**config.mk**
```make
export PLATFORM = ihp-sg13g2
export DESIGN_NAME = link_tx_scheduler
export DESIGN_NICKNAME = d
export VERILOG_FILES = /design/src/rtl/link_tx_scheduler_pkg.sv /design/src/rtl/link_tx_scheduler_arbiter.sv /design/src/rtl/link_tx_scheduler.sv
export SDC_FILE = /design/constraint.sdc
export NUM_CORES = 1
export LEC_CHECK = 0
export ABC_AREA = 1
export BUFFER_PORTS_ARGS = -buffer_cell sg13g2_buf_4
export CORE_MARGIN = 18
export CORE_UTILIZATION = 55
export CTS_CLUSTER_DIAMETER = 150
export DETAILED_ROUTE_END_ITERATION = 10
export PLACE_DENSITY_LB_ADDON = 0.2
export RECOVER_POWER = 50
export SLEW_MARGIN = 20
export SYNTH_ARGS = -nofsm -noshare
export SYNTH_HDL_FRONTEND = slang
export SYNTH_HIERARCHICAL = 1
export SYNTH_SLANG_ARGS = --single-unit
export TNS_END_PERCENT = 20
```
**constraint.sdc**
```tcl
create_clock -name clk -period 2.4 [get_ports clk]
set_clock_uncertainty 0.15 [all_clocks]
set_input_delay 0.36 -clock clk [delete_from_list [all_inputs] [get_ports clk]]
set_output_delay 0.36 -clock clk [all_outputs]
set_load 0.02 [all_outputs]
```
**src/rtl/link_tx_scheduler_pkg.sv**
```systemverilog
// Shared types and default timing constants for the inter-board link transmit scheduler.
package link_tx_scheduler_pkg;

  localparam int unsigned DEF_MSG_W       = 64;
  localparam int unsigned DEF_REFRESH_CYC = 1_000_000;
  localparam int unsigned DEF_DONE_TO_CYC = 65_536;
  localparam int unsigned DEF_MAX_RETRY   = 3;

  // Consecutive event grants allowed before a pending state frame must win.
  localparam int unsigned STREAK_MAX = 4;

  typedef enum logic [1:0] {
    TXS_IDLE,
    TXS_LOAD,
    TXS_SEND,
    TXS_WAIT
  } txs_state_t;

  typedef enum logic {
    SRC_STATE = 1'b0,
    SRC_EVT   = 1'b1
  } tx_src_t;

  // Bits needed for a counter spanning 0..n-1, never narrower than one bit.
  function automatic int unsigned cnt_w(input int unsigned n);
    return (n <= 2) ? 1 : $clog2(n);
  endfunction

endpackage

```
**src/rtl/link_tx_scheduler_arbiter.sv**
```systemverilog
// Two-way event/state priority arbiter with anti-starvation streak counter; gnt_vld is
// combinational (same cycle as request), the granted source is registered for the load cycle.
module link_tx_arbiter
  import link_tx_scheduler_pkg::*;
(
  input  logic    clk,
  input  logic    rst,
  input  logic    arb_en,
  input  logic    evt_req,
  input  logic    state_req,
  output logic    gnt_vld,
  output tx_src_t gnt_src_q
);

  logic [2:0] streak_q, streak_d;
  tx_src_t    gnt_src, gnt_src_d;
  logic       starve;

  always_comb begin
    gnt_vld   = 1'b0;
    gnt_src   = SRC_STATE;
    gnt_src_d = gnt_src_q;
    streak_d  = streak_q;
    starve    = (streak_q >= 3'(STREAK_MAX)) && state_req;

    if (arb_en) begin
      if (evt_req && !starve) begin
        gnt_vld = 1'b1;
        gnt_src = SRC_EVT;
        if (streak_q < 3'(STREAK_MAX)) begin
          streak_d = streak_q + 3'd1;
        end
      end else if (state_req) begin
        gnt_vld  = 1'b1;
        gnt_src  = SRC_STATE;
        streak_d = '0;
      end
    end

    if (gnt_vld) begin
      gnt_src_d = gnt_src;
    end
  end

  always_ff @(posedge clk) begin
    if (rst) begin
      streak_q  <= '0;
      gnt_src_q <= SRC_STATE;
    end else begin
      streak_q  <= streak_d;
      gnt_src_q <= gnt_src_d;
    end
  end

endmodule

```
**src/rtl/link_tx_scheduler.sv**
```systemverilog
// Shares the link between deduplicated/refreshed state frames and urgent events, one datagram at a
// time; grant-to-tx_valid is 2 cycles, holds in SEND until tx_ready and in WAIT until tx_done/timeout.
module link_tx_scheduler
  import link_tx_scheduler_pkg::*;
#(
  parameter int unsigned MSG_W       = DEF_MSG_W,
  parameter int unsigned REFRESH_CYC = DEF_REFRESH_CYC,
  parameter int unsigned DONE_TO_CYC = DEF_DONE_TO_CYC,
  parameter int unsigned MAX_RETRY   = DEF_MAX_RETRY
) (
  input  logic             clk,
  input  logic             rst,
  input  logic [MSG_W-1:0] state_data,
  input  logic             evt_valid,
  input  logic [MSG_W-1:0] evt_data,
  output logic             evt_ready,
  output logic [MSG_W-1:0] tx_data,
  output logic             tx_valid,
  input  logic             tx_ready,
  input  logic             tx_done,
  output logic             tx_src,
  output logic             link_err,
  output logic [7:0]       drop_cnt
);

  localparam int unsigned RC_W = cnt_w(REFRESH_CYC);
  localparam int unsigned TO_W = cnt_w(DONE_TO_CYC);
  localparam int unsigned RT_W = cnt_w(MAX_RETRY + 1);

  localparam logic [RC_W-1:0] REFRESH_LAST = RC_W'(REFRESH_CYC - 1);
  localparam logic [TO_W-1:0] TO_LAST      = TO_W'(DONE_TO_CYC - 1);
  localparam logic [RT_W-1:0] RETRY_LIM    = RT_W'(MAX_RETRY);

  txs_state_t       state_q, state_d;
  logic [MSG_W-1:0] tx_data_q, tx_data_d;
  logic [MSG_W-1:0] last_sent_q, last_sent_d;
  tx_src_t          tx_src_q, tx_src_d;
  logic             state_pending_q, state_pending_d;
  logic [RC_W-1:0]  refresh_cnt_q, refresh_cnt_d;
  logic [TO_W-1:0]  to_cnt_q, to_cnt_d;
  logic [RT_W-1:0]  retry_cnt_q, retry_cnt_d;
  logic             link_err_q, link_err_d;
  logic [7:0]       drop_cnt_q, drop_cnt_d;

  logic    gnt_vld;
  tx_src_t gnt_src_q;
  logic    accept;
  logic    timeout;
  logic    refresh_hit;
  logic    load_state;
  logic    load_evt;

  link_tx_arbiter u_arb (
    .clk       (clk),
    .rst       (rst),
    .arb_en    (state_q == TXS_IDLE),
    .evt_req   (evt_valid),
    .state_req (state_pending_q),
    .gnt_vld   (gnt_vld),
    .gnt_src_q (gnt_src_q)
  );

  assign accept      = (state_q == TXS_SEND) && tx_ready;
  assign timeout     = (to_cnt_q == TO_LAST);
  assign refresh_hit = (refresh_cnt_q == REFRESH_LAST);
  assign load_state  = (state_q == TXS_LOAD) && (gnt_src_q == SRC_STATE);
  assign load_evt    = (state_q == TXS_LOAD) && (gnt_src_q == SRC_EVT);

  // Transfer sequencing, timeout supervision and drop accounting.
  always_comb begin
    state_d     = state_q;
    tx_data_d   = tx_data_q;
    tx_src_d    = tx_src_q;
    to_cnt_d    = to_cnt_q;
    retry_cnt_d = retry_cnt_q;
    link_err_d  = link_err_q;
    drop_cnt_d  = drop_cnt_q;

    case (state_q)
      TXS_IDLE: begin
        if (gnt_vld) begin
          state_d = TXS_LOAD;
        end
      end
      TXS_LOAD: begin
        state_d     = TXS_SEND;
        tx_src_d    = gnt_src_q;
        tx_data_d   = load_state ? state_data : evt_data;
        retry_cnt_d = '0;
      end
      TXS_SEND: begin
        to_cnt_d = '0;
        if (accept) begin
          state_d = TXS_WAIT;
        end
      end
      TXS_WAIT: begin
        if (tx_done) begin
          state_d     = TXS_IDLE;
          retry_cnt_d = '0;
        end else if (timeout) begin
          if (retry_cnt_q < RETRY_LIM) begin
            state_d     = TXS_SEND;
            retry_cnt_d = retry_cnt_q + RT_W'(1);
          end else begin
            state_d     = TXS_IDLE;
            retry_cnt_d = '0;
            link_err_d  = 1'b1;
            if (drop_cnt_q != 8'hFF) begin
              drop_cnt_d = drop_cnt_q + 8'd1;
            end
          end
        end else begin
          to_cnt_d = to_cnt_q + TO_W'(1);
        end
      end
      default: begin
        state_d = TXS_IDLE;
      end
    endcase
  end

  // State-frame dedup and periodic refresh; pending is a single flag so expiries never queue.
  always_comb begin
    last_sent_d     = last_sent_q;
    state_pending_d = state_pending_q;
    refresh_cnt_d   = refresh_cnt_q + RC_W'(1);

    if ((accept && (tx_src_q == SRC_STATE)) || refresh_hit) begin
      refresh_cnt_d = '0;
    end

    if (load_state) begin
      last_sent_d     = state_data;
      state_pending_d = 1'b0;
    end else if ((state_data != last_sent_q) || refresh_hit) begin
      state_pending_d = 1'b1;
    end
  end

  always_ff @(posedge clk) begin
    if (rst) begin
      state_q         <= TXS_IDLE;
      tx_data_q       <= '0;
      tx_src_q        <= SRC_STATE;
      last_sent_q     <= '0;
      state_pending_q <= 1'b1;
      refresh_cnt_q   <= '0;
      to_cnt_q        <= '0;
      retry_cnt_q     <= '0;
      link_err_q      <= 1'b0;
      drop_cnt_q      <= '0;
    end else begin
      state_q         <= state_d;
      tx_data_q       <= tx_data_d;
      tx_src_q        <= tx_src_d;
      last_sent_q     <= last_sent_d;
      state_pending_q <= state_pending_d;
      refresh_cnt_q   <= refresh_cnt_d;
      to_cnt_q        <= to_cnt_d;
      retry_cnt_q     <= retry_cnt_d;
      link_err_q      <= link_err_d;
      drop_cnt_q      <= drop_cnt_d;
    end
  end

  assign evt_ready = load_evt;
  assign tx_valid  = (state_q == TXS_SEND);
  assign tx_data   = tx_data_q;
  assign tx_src    = tx_src_q;
  assign link_err  = link_err_q;
  assign drop_cnt  = drop_cnt_q;

endmodule

```
==> summary.md, run 1 <==
| Metric | Value |
|---|---|
| Reg2reg setup slack | `about 230 ps` |
| H-Tree Depth | `5` |
| Initial antenna violation count | `0` |
| CP endpoint kind | `output port` |
| Vias | `8,500` |
| Critical Path AT | `1690 ps` |
| Relative slew slack | `85.6%` |
| Hpwl dp | `30,800 µm` |
| Tap Cells | `0` |
| Post-route cell area | `22,000 µm²` |
| Synth Instances | `1,069` |
| Worst setup margin | `205 ps` |
| Final Power | `10.1 mW` |
| Layout net count | `1,663` |
| Failing checks | `fanout limit` |
| Crit Path Category | `reg2out` |
| Congestion Overflow GR | `0` |
| Ys Warns | `4` |
| Hold path startpoint | `state_data[3]` |
| Crit-path cells | `inv_1, nor2_1, inv_1, buf_1, nor2b_1, buf_2, buf_4` |
| Final WL | `between 30,000 and 40,000 µm` |
| Final Hold Viols | `0` |
| Tightest Hold Check Type | `in2reg` |
| Fillers | `1,332` |
| Max-fanout violation count | `1` |
| Multi-input gate area | `6390 µm²` |
| # clock sinks | `around 180` |
| Total GRT Usage | `11.5%` |
| Post-synthesis sequential area ratio | `54.0%` |
| Hold path depth | `3` |
| VDD IR max | `16.4 mV` |
| Dpl ws | `299 ps` |
| #FFs+latches synth | `183` |
| First-pass GRT wire length | `between 50,000 and 60,000 µm` |
| Max capacitance violation total | `0` |
| Critical R2R Capture | `drop_cnt[0]$_SDFFE_PP0P_` |
| RSZ-0062 raised after global routing | `false` |
| Largest net degree at the start of global routing | `17` |
| Worst hold path endpoint | `last_sent_q[3]$_SDFFE_PP0P_` |
| Die Height | `210 µm` |
| CTS Buf Count | `49` |
| Least-Margin Pin Slew | `361 ps` |
| Starting Density | `56.3%` |
| Netlist Area Pre-Place | `16,600 µm²` |
| Max incr delay on CP | `290 ps` |
| # setup viols final | `0` |
| DR pass1 iterations | `4` |
| Setup TNS | `0 ps` |
| Data required, critical path | `roughly 1900 ps` |
| R2R Path Start | `to_cnt_q[0]$_SDFFE_PP0P_` |
| Root Buffer | `buf_8` |
| Area post-placement | `21,000 µm²` |
| Setup Buffers After CTS | `0` |
| Syn Area/Cell | `approximately 16 µm²` |
| Max clock buf depth | `3` |
| Num rows | `45` |
| Tmin final | `2200 ps` |
| Worst r2r path cells | `10` |
| Post-cts gate resize count | `0` |
| Slew Viols, Final | `0` |
| CP Max Fanout | `8` |
| CP max-delay cell | `nor2b_1` |
| Final Wtd Congestion | `0.583` |
| Startpoint class of the critical path | `flip-flop` |
| CTS tree | `done` |
| Pwr dens | `458 nW/µm²` |
| I/O Buffers | `about 210` |
| Initial drt markers | `395` |
| Die Footprint | `44,000 µm²` |
| Reg area | `8960 µm²` |
| Achievable Freq | `approximately 460 MHz` |
| Residual DRC | `0` |
| DR top layer | `Metal4` |
| Unique masters post-synth | `29` |
| Skew-Pair Late Insertion Delay | `approximately 370 ps` |
| DR WL/cell | `24.8 µm` |
| Share of layout cells above drive strength 1 | `13.5%` |
| Antenna Nets Post-Route | `0` |
| Antenna fix cells | `0` |
| WL Metal2 | `19,700 µm` |
| Status | `finished with violations` |
| Top cell by count, worst path | `inv_1` |
| Static Leak | `601 nW` |
| Boundary pin count | `209` |
| Via/cell ratio | `5.53` |
| WL Metal3 | `17,000 µm` |
| Number of global-route vias before repair | `about 9,000` |
| Core footprint | `29,500 µm²` |
| Top FF cell, synth | `dfrbpq_1` |
| Period utilization | `just over 90%` |
| Metal4 WL | `1400 µm` |
| Die width | `roughly 210 µm` |
| P&R area growth vs syn | `32.7%` |
| Worst-path clk slew | `30 ps` |
-- Yosys cell counts (19+ instances only) --
cell / instances / area share (%)
nand4_1: 20 / 1.3
buf_1: 50 / 2.2
nor2_1: 169 / 7.4
xnor2_1: 21 / 1.8
nand2_1: 145 / 6.3
a221oi_1: 49 / 4.3
a22oi_1: 37 / 2.4
a21oi_1: 108 / 5.9
nand3_1: 28 / 1.5
nor3_1: 35 / 1.9
dfrbpq_1: 183 / 54
inv_1: 138 / 4.5
xor2_1: 19 / 1.7
-- through the flow --
| stage | utilization, % | instances | hold WS (ps) |
|---|---|---|---|
| 2_1_floorplan | - | 1250 | 96.3 |
| 3_3_place_gp | 71.4 | 1478 | 108 |
| 3_5_place_dp | 71.4 | 1478 | 113 |
| 6_report | 74.7 | 1537 | 41.3 |
| 4_1_cts | 76.7 | 1537 | 11.0 |
| 5_1_grt | 74.7 | 1537 | 17.8 |
-- how the worst max path moves through the flow --
| stage | from | end | slack [ps] | cells after the start |
|---|---|---|---|---|
| after global routing | to_cnt_q[0]$_SDFFE_PP0P_ | drop_cnt[2]$_SDFFE_PP0P_ | 60 | 11 |
| after global placement | to_cnt_q[2]$_SDFFE_PP0P_ | drop_cnt[0]$_SDFFE_PP0P_ | 410 | 10 |
| after detailed placement | to_cnt_q[1]$_SDFFE_PP0P_ | drop_cnt[0]$_SDFFE_PP0P_ | 300 | 10 |
| final | state_q[0]$_SDFFE_PP0P_ | evt_ready | 200 | 7 |
| after floorplan | to_cnt_q[1]$_SDFFE_PP0P_ | to_cnt_q[6]$_SDFFE_PP0P_ | 660 | 15 |
| after CTS | state_q[0]$_SDFFE_PP0P_ | evt_ready | 180 | 7 |
-- power by group --
| group | total [mW] | switching (mW) | internal (mW) |
|---|---|---|---|
| clock | 2.96 | 0.967 | 1.99 |
| combinational | 1.94 | 1.24 | 0.704 |
| sequential | 5.19 | 0.249 | 4.94 |
-- what timing repair did --
item | in CTS | in global routing
setup endpoints to repair | 0 | 0
hold buffers | 1 | 0
hold endpoints to repair | 5 | 0
-- flip-flops by register name, indices dropped and copies added (netlist names) --
signal	count
last_sent_q	64
tx_data	64
refresh_cnt_q	20
to_cnt_q	16
drop_cnt	8
u_arb/streak_q	3
retry_cnt_q	2
state_q	2
link_err	1
state_pending_q	1
tx_src	1
u_arb/gnt_src_q	1
-- worst max-delay path: cells and delay by family, from the launching register on --
kind	cells	cell delay, ps
flops	1	240
simple gates	2	410
buf+inv	5	660
-- logic make-up (layout without fill, tap and decap cells) --
family,count (synthesis),count (layout),share of synthesized area [%]
AND/OR/NAND/NOR,448,448,22.1
AO/OA/AOI/OAI,201,201,13.0
buffers and inverters,195,482,7.34
flip-flops,183,183,54.0
XOR/XNOR,40,40,3.50
other,2,183,0.0874
-- layout make-up --
class	instances	area share, %
Timing Repair Buffer	284	13.8
Sequential cell	183	40.7
Clock inverter	9	0.222
Multi-Input combinational cell	689	29.0
Inverter	140	3.48
Clock buffer	49	6.83
Tie cell	183	6.03
-- layout by cell type (no fill, tap or decap), types with 4 or more instances in the layout --
cell type and instances:
nand2b_1 4, xor2_1 19, a22oi_1 37, a221oi_1 49
dfrbpq_1 183, buf_8 33, buf_4 132, nand4_1 20
buf_1 150, a21oi_1 109, nand2_2 5, tiehi 183
nor2_1 169, buf_16 16, nor3_1 35, nor2b_1 12
o21ai_1 6, nor2_2 7, nand3_1 28, inv_1 147
xnor2_1 21, nand2_1 146, nor3_2 7, nor4_1 8
-- metal layers --
layer | track usage [%] | vias to the layer above
Metal1 | - | 4447
Metal2 | 28.4 | 3826
Metal3 | 18.5 | 227
Metal4 | 0.340 | 0
Metal5 | 0 | -
No activity file was read; power rests on OpenSTA's default activity.
==> inputs of run 2 (changes only) <==
--- a/config.mk
+++ b/config.mk
@@ -11,6 +11,7 @@
 export CORE_UTILIZATION = 55
 export CTS_CLUSTER_DIAMETER = 150
 export DETAILED_ROUTE_END_ITERATION = 10
+export MAX_ROUTING_LAYER = Metal4
 export PLACE_DENSITY_LB_ADDON = 0.2
 export RECOVER_POWER = 50
 export SLEW_MARGIN = 20
==> summary.md, run 2 (synthesis gave the netlist of run 1 again) <==
| Metric | Value |
|---|---|
| Number of global-route vias before repair | `8,919` |
| Tightest Hold Check Type | `in2reg` |
| I/O Buffers | `208` |
| Total GRT Usage | `16.0%` |
| Initial drt markers | `390` |
| Core footprint | `29,500 µm²` |
| First-pass GRT wire length | `59,200 µm` |
| Final Power | `10.1 mW` |
| Congestion Overflow GR | `0` |
| Layout net count | `between 1,500 and 2,000` |
| Reg area | `8960 µm²` |
| Die Height | `210 µm` |
| Period utilization | `92.3%` |
| Static Leak | `601 nW` |
| Initial antenna violation count | `0` |
| Tmin final | `2220 ps` |
| # clock sinks | `183` |
| Tap Cells | `0` |
| Largest net degree at the start of global routing | `17` |
| Setup Buffers After CTS | `0` |
| Slew Viols, Final | `0` |
| Boundary pin count | `209` |
| Antenna fix cells | `0` |
| Least-Margin Pin Slew | `356 ps` |
| Failing checks | `fanout limit` |
| Fillers | `1,332` |
| Multi-input gate area | `6390 µm²` |
| CP endpoint kind | `output port` |
| Dpl ws | `299 ps` |
| Starting Density | `56.3%` |
| Crit Path Category | `reg2out` |
| Die Footprint | `44,000 µm²` |
| Startpoint class of the critical path | `flip-flop` |
| Root Buffer | `buf_8` |
| Final WL | `38,100 µm` |
| RSZ-0062 raised after global routing | `false` |
| CP Max Fanout | `8` |
| Num rows | `45` |
| Achievable Freq | `451 MHz` |
| # setup viols final | `0` |
| Worst setup margin | `approximately 180 ps` |
| Max-fanout violation count | `1` |
| Antenna Nets Post-Route | `0` |
| Critical Path AT | `~1700 ps` |
| Hpwl dp | `30,800 µm` |
| Status | `finished with violations` |
| Die width | `between 200 and 250 µm` |
| P&R area growth vs syn | `32.7%` |
| Max clock buf depth | `3` |
| DR WL/cell | `24.8 µm` |
| Data required, critical path | `1890 ps` |
| CTS tree | `done` |
| Final Hold Viols | `0` |
| Area post-placement | `about 21,000 µm²` |
| Share of layout cells above drive strength 1 | `13.5%` |
| Final Wtd Congestion | `0.731` |
| Setup TNS | `0 ps` |
| Vias | `~8,500` |
| H-Tree Depth | `5` |
| DR pass1 iterations | `4` |
| Pwr dens | `459 nW/µm²` |
| Most frequent cells in the layout | `183 x dfrbpq_1, 183 x tiehi, 169 x nor2_1` |
| Via/cell ratio | `5.52` |
| Worst-path clk slew | `roughly 30 ps` |
| Relative slew slack | `85.8%` |
| Post-cts gate resize count | `0` |
| Post-route cell area | `roughly 22,000 µm²` |
| Skew-Pair Late Insertion Delay | `approximately 370 ps` |
| Max capacitance violation total | `0` |
| CTS Buf Count | `49` |
| VDD IR max | `16.5 mV` |
| Residual DRC | `0` |
==> run 2: path summary, 6_finish.rpt <==
path,start,to,slack (ps),depth (start not counted)
worst max-delay path,state_q[0]$_SDFFE_PP0P_,evt_ready,180,7
worst min-delay path,state_data[4],last_sent_q[4]$_SDFFE_PP0P_,40,3
worst max register to register,to_cnt_q[0]$_SDFFE_PP0P_,drop_cnt[0]$_SDFFE_PP0P_,240,10
worst min register to register,refresh_cnt_q[0]$_SDFF_PP0_,refresh_cnt_q[0]$_SDFF_PP0_,120,1
==> run 2: through the flow <==
step	utilization (%)	std cells	hold slack (ps)
global placement	71.4	1478	108
detailed placement	71.4	1478	113
floorplan	-	1250	96.3
finish	74.7	1537	40.6
global route	74.7	1537	18.1
CTS	76.7	1537	11.0
==> run 2: layer usage <==
layer / share of wire (%) / routed length [µm] / vias up / global-route usage [%]
Metal5: 0 / 0 / - / -
Metal4: 3.2 / 1230 / 0 / 0.600
Metal3: 45 / 17100 / 191 / 18.4
Metal2: 52 / 19800 / 3847 / 28.1
Metal1: - / - / 4447 / -
==> run 2: repair_timing <==
| item | 4_1_cts | 5_1_grt |
|---|---|---|
| setup endpoints to repair | 0 | 0 |
| endpoints found under the hold margin | 5 | 0 |
| hold buffers | 1 | 0 |
==> run 2: area by class of cell <==
| class | count | share of cell area, % |
|---|---|---|
| flip-flops and latches | 183 | 40.7 |
| tie cells | 183 | 6.03 |
| repair buffers | 284 | 13.8 |
| inverters | 140 | 3.48 |
| clock inverters | 9 | 0.222 |
| multi-input cells | 689 | 29.0 |
| clock buffers | 49 | 6.83 |
==> run 2: power by group <==
part           switching, mW  total [mW]  internal (mW)
clock network          0.979        2.97           1.99
logic                   1.24        1.95          0.704
registers              0.248        5.19           4.94
total                   2.47        10.1           7.63
==> run 2: critical path: stages (launching register included) <==
cell	delay, ps
dfrbpq_1	240
inv_1	80
nor2_1	120
inv_1	70
buf_1	170
nor2b_1	310
buf_2	220
buf_4	130
==> inputs of run 3 (changes only) <==
--- a/config.mk
+++ b/config.mk
@@ -8,7 +8,8 @@
 export ABC_AREA = 1
 export BUFFER_PORTS_ARGS = -buffer_cell sg13g2_buf_4
 export CORE_MARGIN = 18
-export CORE_UTILIZATION = 55
+export CORE_UTILIZATION = 56
+export CTS_BUF_LIST = sg13g2_buf_8
 export CTS_CLUSTER_DIAMETER = 150
 export DETAILED_ROUTE_END_ITERATION = 10
 export MAX_ROUTING_LAYER = Metal4
==> summary.md, run 3 (synthesis gave the netlist of run 1 again) <==
| Metric | Value |
|---|---|
| Internal | `7.15 mW` |
| Initial antenna violation count | `0` |
| Via/cell ratio | `~5.5` |
| Initial drt markers | `428` |
| Setup Buffers After CTS | `0` |
| Period utilization | `89.2%` |
| Top cell by count, worst path | `nor3_2` |
| Placed instance count | `between 1,000 and 1,500` |
| CP endpoint kind | `flip-flop` |
| Final Hold Viols | `0` |
| # clock sinks | `183` |
| Setup TNS | `0 ps` |
| Worst-path clk slew | `30 ps` |
| Grt Metal2 use | `28.8%` |
| Final Wtd Congestion | `0.722` |
| Psw | `2.34 mW` |
| Residual DRC | `0` |
| Crit Path Category | `reg2reg` |
| Max capacitance violation total | `0` |
| Tap Cells | `0` |
| Die Height | `208 µm` |
| H-Tree Depth | `5` |
| Tightest Hold Check Type | `in2reg` |
| Number of buffers and inverters on the critical path | `0` |
| Startpoint class of the critical path | `flip-flop` |
| Final WL | `37,200 µm` |
| Most frequent cells in the layout | `183 x dfrbpq_1, 183 x tiehi, 170 x nor2_1` |
| Antenna fix cells | `0` |
| Max clock buf depth | `3` |
| CTS Buf Count | `49` |
| DR WL/cell | `24.2 µm` |
| Data required, critical path | `2440 ps` |
| Least-Margin Pin Slew | `about 340 ps` |
| Global routing usage on Metal3 | `18.1%` |
| Comb pwr share | `20.3%` |
| Die width | `about 210 µm` |
| Total GRT Usage | `15.9%` |
| Max incr delay on CP | `approximately 350 ps` |
| Pwr dens | `roughly 440 nW/µm²` |
| Post-cts gate resize count | `0` |
| I/O Buffers | `208` |
| Multi-input gate area | `6390 µm²` |
| CTS tree | `done` |
| Skew-Pair Late Insertion Delay | `310 ps` |
| First-pass GRT wire length | `57,500 µm` |
| Hold_buf cts | `0` |
| Congestion Overflow GR | `0` |
| Achievable Freq | `467 MHz` |
| Reg power frac | `54.7%` |
| Largest net degree at the start of global routing | `17` |
| Antenna Nets Post-Route | `0` |
| Max-fanout violation count | `1` |
| Failing checks | `fanout limit` |
| # setup viols final | `0` |
| Number of global-route vias before repair | `between 8,000 and 9,000` |
| CP max-delay cell | `nor2b_1` |
| P&R area growth vs syn | `30.6%` |
| Final hold slack | `60.7 ps` |
| Root Buffer | `buf_8` |
| Relative slew slack | `86.4%` |
| Num rows | `between 40 and 50` |
| Hpwl dp | `about 31,000 µm` |
| Clock share of power | `25.1%` |
| RSZ-0062 raised after global routing | `false` |
| Core footprint | `between 20,000 and 30,000 µm²` |
| Tmin final | `between 2000 and 2500 ps` |
| Slew Viols, Final | `0` |
| Crit-path leading delay family | `simple AND/OR/NAND/NOR gates` |
| Die Footprint | `43,300 µm²` |
| CP Max Fanout | `8` |
| DR pass1 iterations | `5` |
| Layout net count | `1,664` |
| Static Leak | `590 nW` |
| Boundary pin count | `about 210` |
| Fillers | `approximately 1,400` |
| Crit-path cells | `nand2_2, nor3_2, nand4_1, nor3_2, nand4_1, nor3_2, nand3_1, nor2b_1, nand3_1, nand2_1, nor2_2` |
| Status | `finished with violations` |
| GRT busiest layer | `Metal2` |
| Starting Density | `between 50% and 60%` |
| Non-Filler Instances | `between 1,500 and 2,000` |
| VDD IR max | `9.34 mV` |
| Reg area | `between 8000 and 9000 µm²` |
| Metal4 Use GR | `0.266%` |
| Sw Ratio | `about a quarter` |
| Share of layout cells above drive strength 1 | `13.6%` |
| Vias | `8,405` |
| Critical Path AT | `2180 ps` |
run 3: cell types whose count changed in the layout (fill, tap and decap cells not counted), sizes merged:
cell	before	now
dlygate4sd3	1	0
buf	332	334
run 3: per-layer routing:
layer | vias up | wire (µm)
Metal4 | 0 | 1250
Metal3 | 171 | 16500
Metal2 | 3789 | 19400
Metal5 | - | 0
Metal1 | 4445 | -
run 3: path summary, 6_finish.rpt:
check,from,to,slack (ps),depth (start not counted)
hold reg to reg,refresh_cnt_q[0]$_SDFF_PP0_,refresh_cnt_q[0]$_SDFF_PP0_,120,1
setup / recovery,to_cnt_q[1]$_SDFFE_PP0P_,drop_cnt[3]$_SDFFE_PP0P_,260,11
hold / removal,rst,to_cnt_q[12]$_SDFFE_PP0P_,60,2
setup reg to reg,to_cnt_q[1]$_SDFFE_PP0P_,drop_cnt[3]$_SDFFE_PP0P_,260,11
run 3: stage by stage:
stage | area [µm²] | util (%) | power (mW) | setup slack [ps]
floorplan | 17900 | - | 6.41 | 663
global placement | 21100 | 72.0 | 7.24 | 415
detailed placement | 21100 | 72.0 | 7.31 | 303
CTS | 22300 | 76.2 | 9.69 | 288
global route | 21700 | 74.2 | 9.92 | 60.1
finish | 21700 | 74.2 | 9.49 | 259
run 3: power groups by stage:
| stage | combinational, mW | clock (mW) | sequential (mW) |
|---|---|---|---|
| 6_report | 1.92 | 2.38 | 5.18 |
| 5_1_grt | 2.16 | 2.53 | 5.23 |
| 4_1_cts | 2.09 | 2.40 | 5.20 |
| 3_5_place_dp | 2.08 | 0 | 5.23 |
| 3_3_place_gp | 2.03 | 0 | 5.21 |
| 2_1_floorplan | 1.12 | 0 | 5.29 |
run 3: final cells by class:
class | instances | share of cell area, %
flip-flops and latches | 183 | 41.3
clock buffers | 49 | 5.33
multi-input cells | 689 | 29.5
clock inverters | 9 | 0.226
tie cells | 183 | 6.12
inverters | 140 | 3.52
repair buffers | 285 | 14.0
run 3: worst reg2reg max path: stages (launching register included):
cell and delay [ps]:
dfrbpq_1 210, nand2_2 80, nor3_2 90, nand4_1 190
nor3_2 140, nand4_1 190, nor3_2 140, nand3_1 230
nor2b_1 350, nand3_1 130, nand2_1 70, nor2_2 30
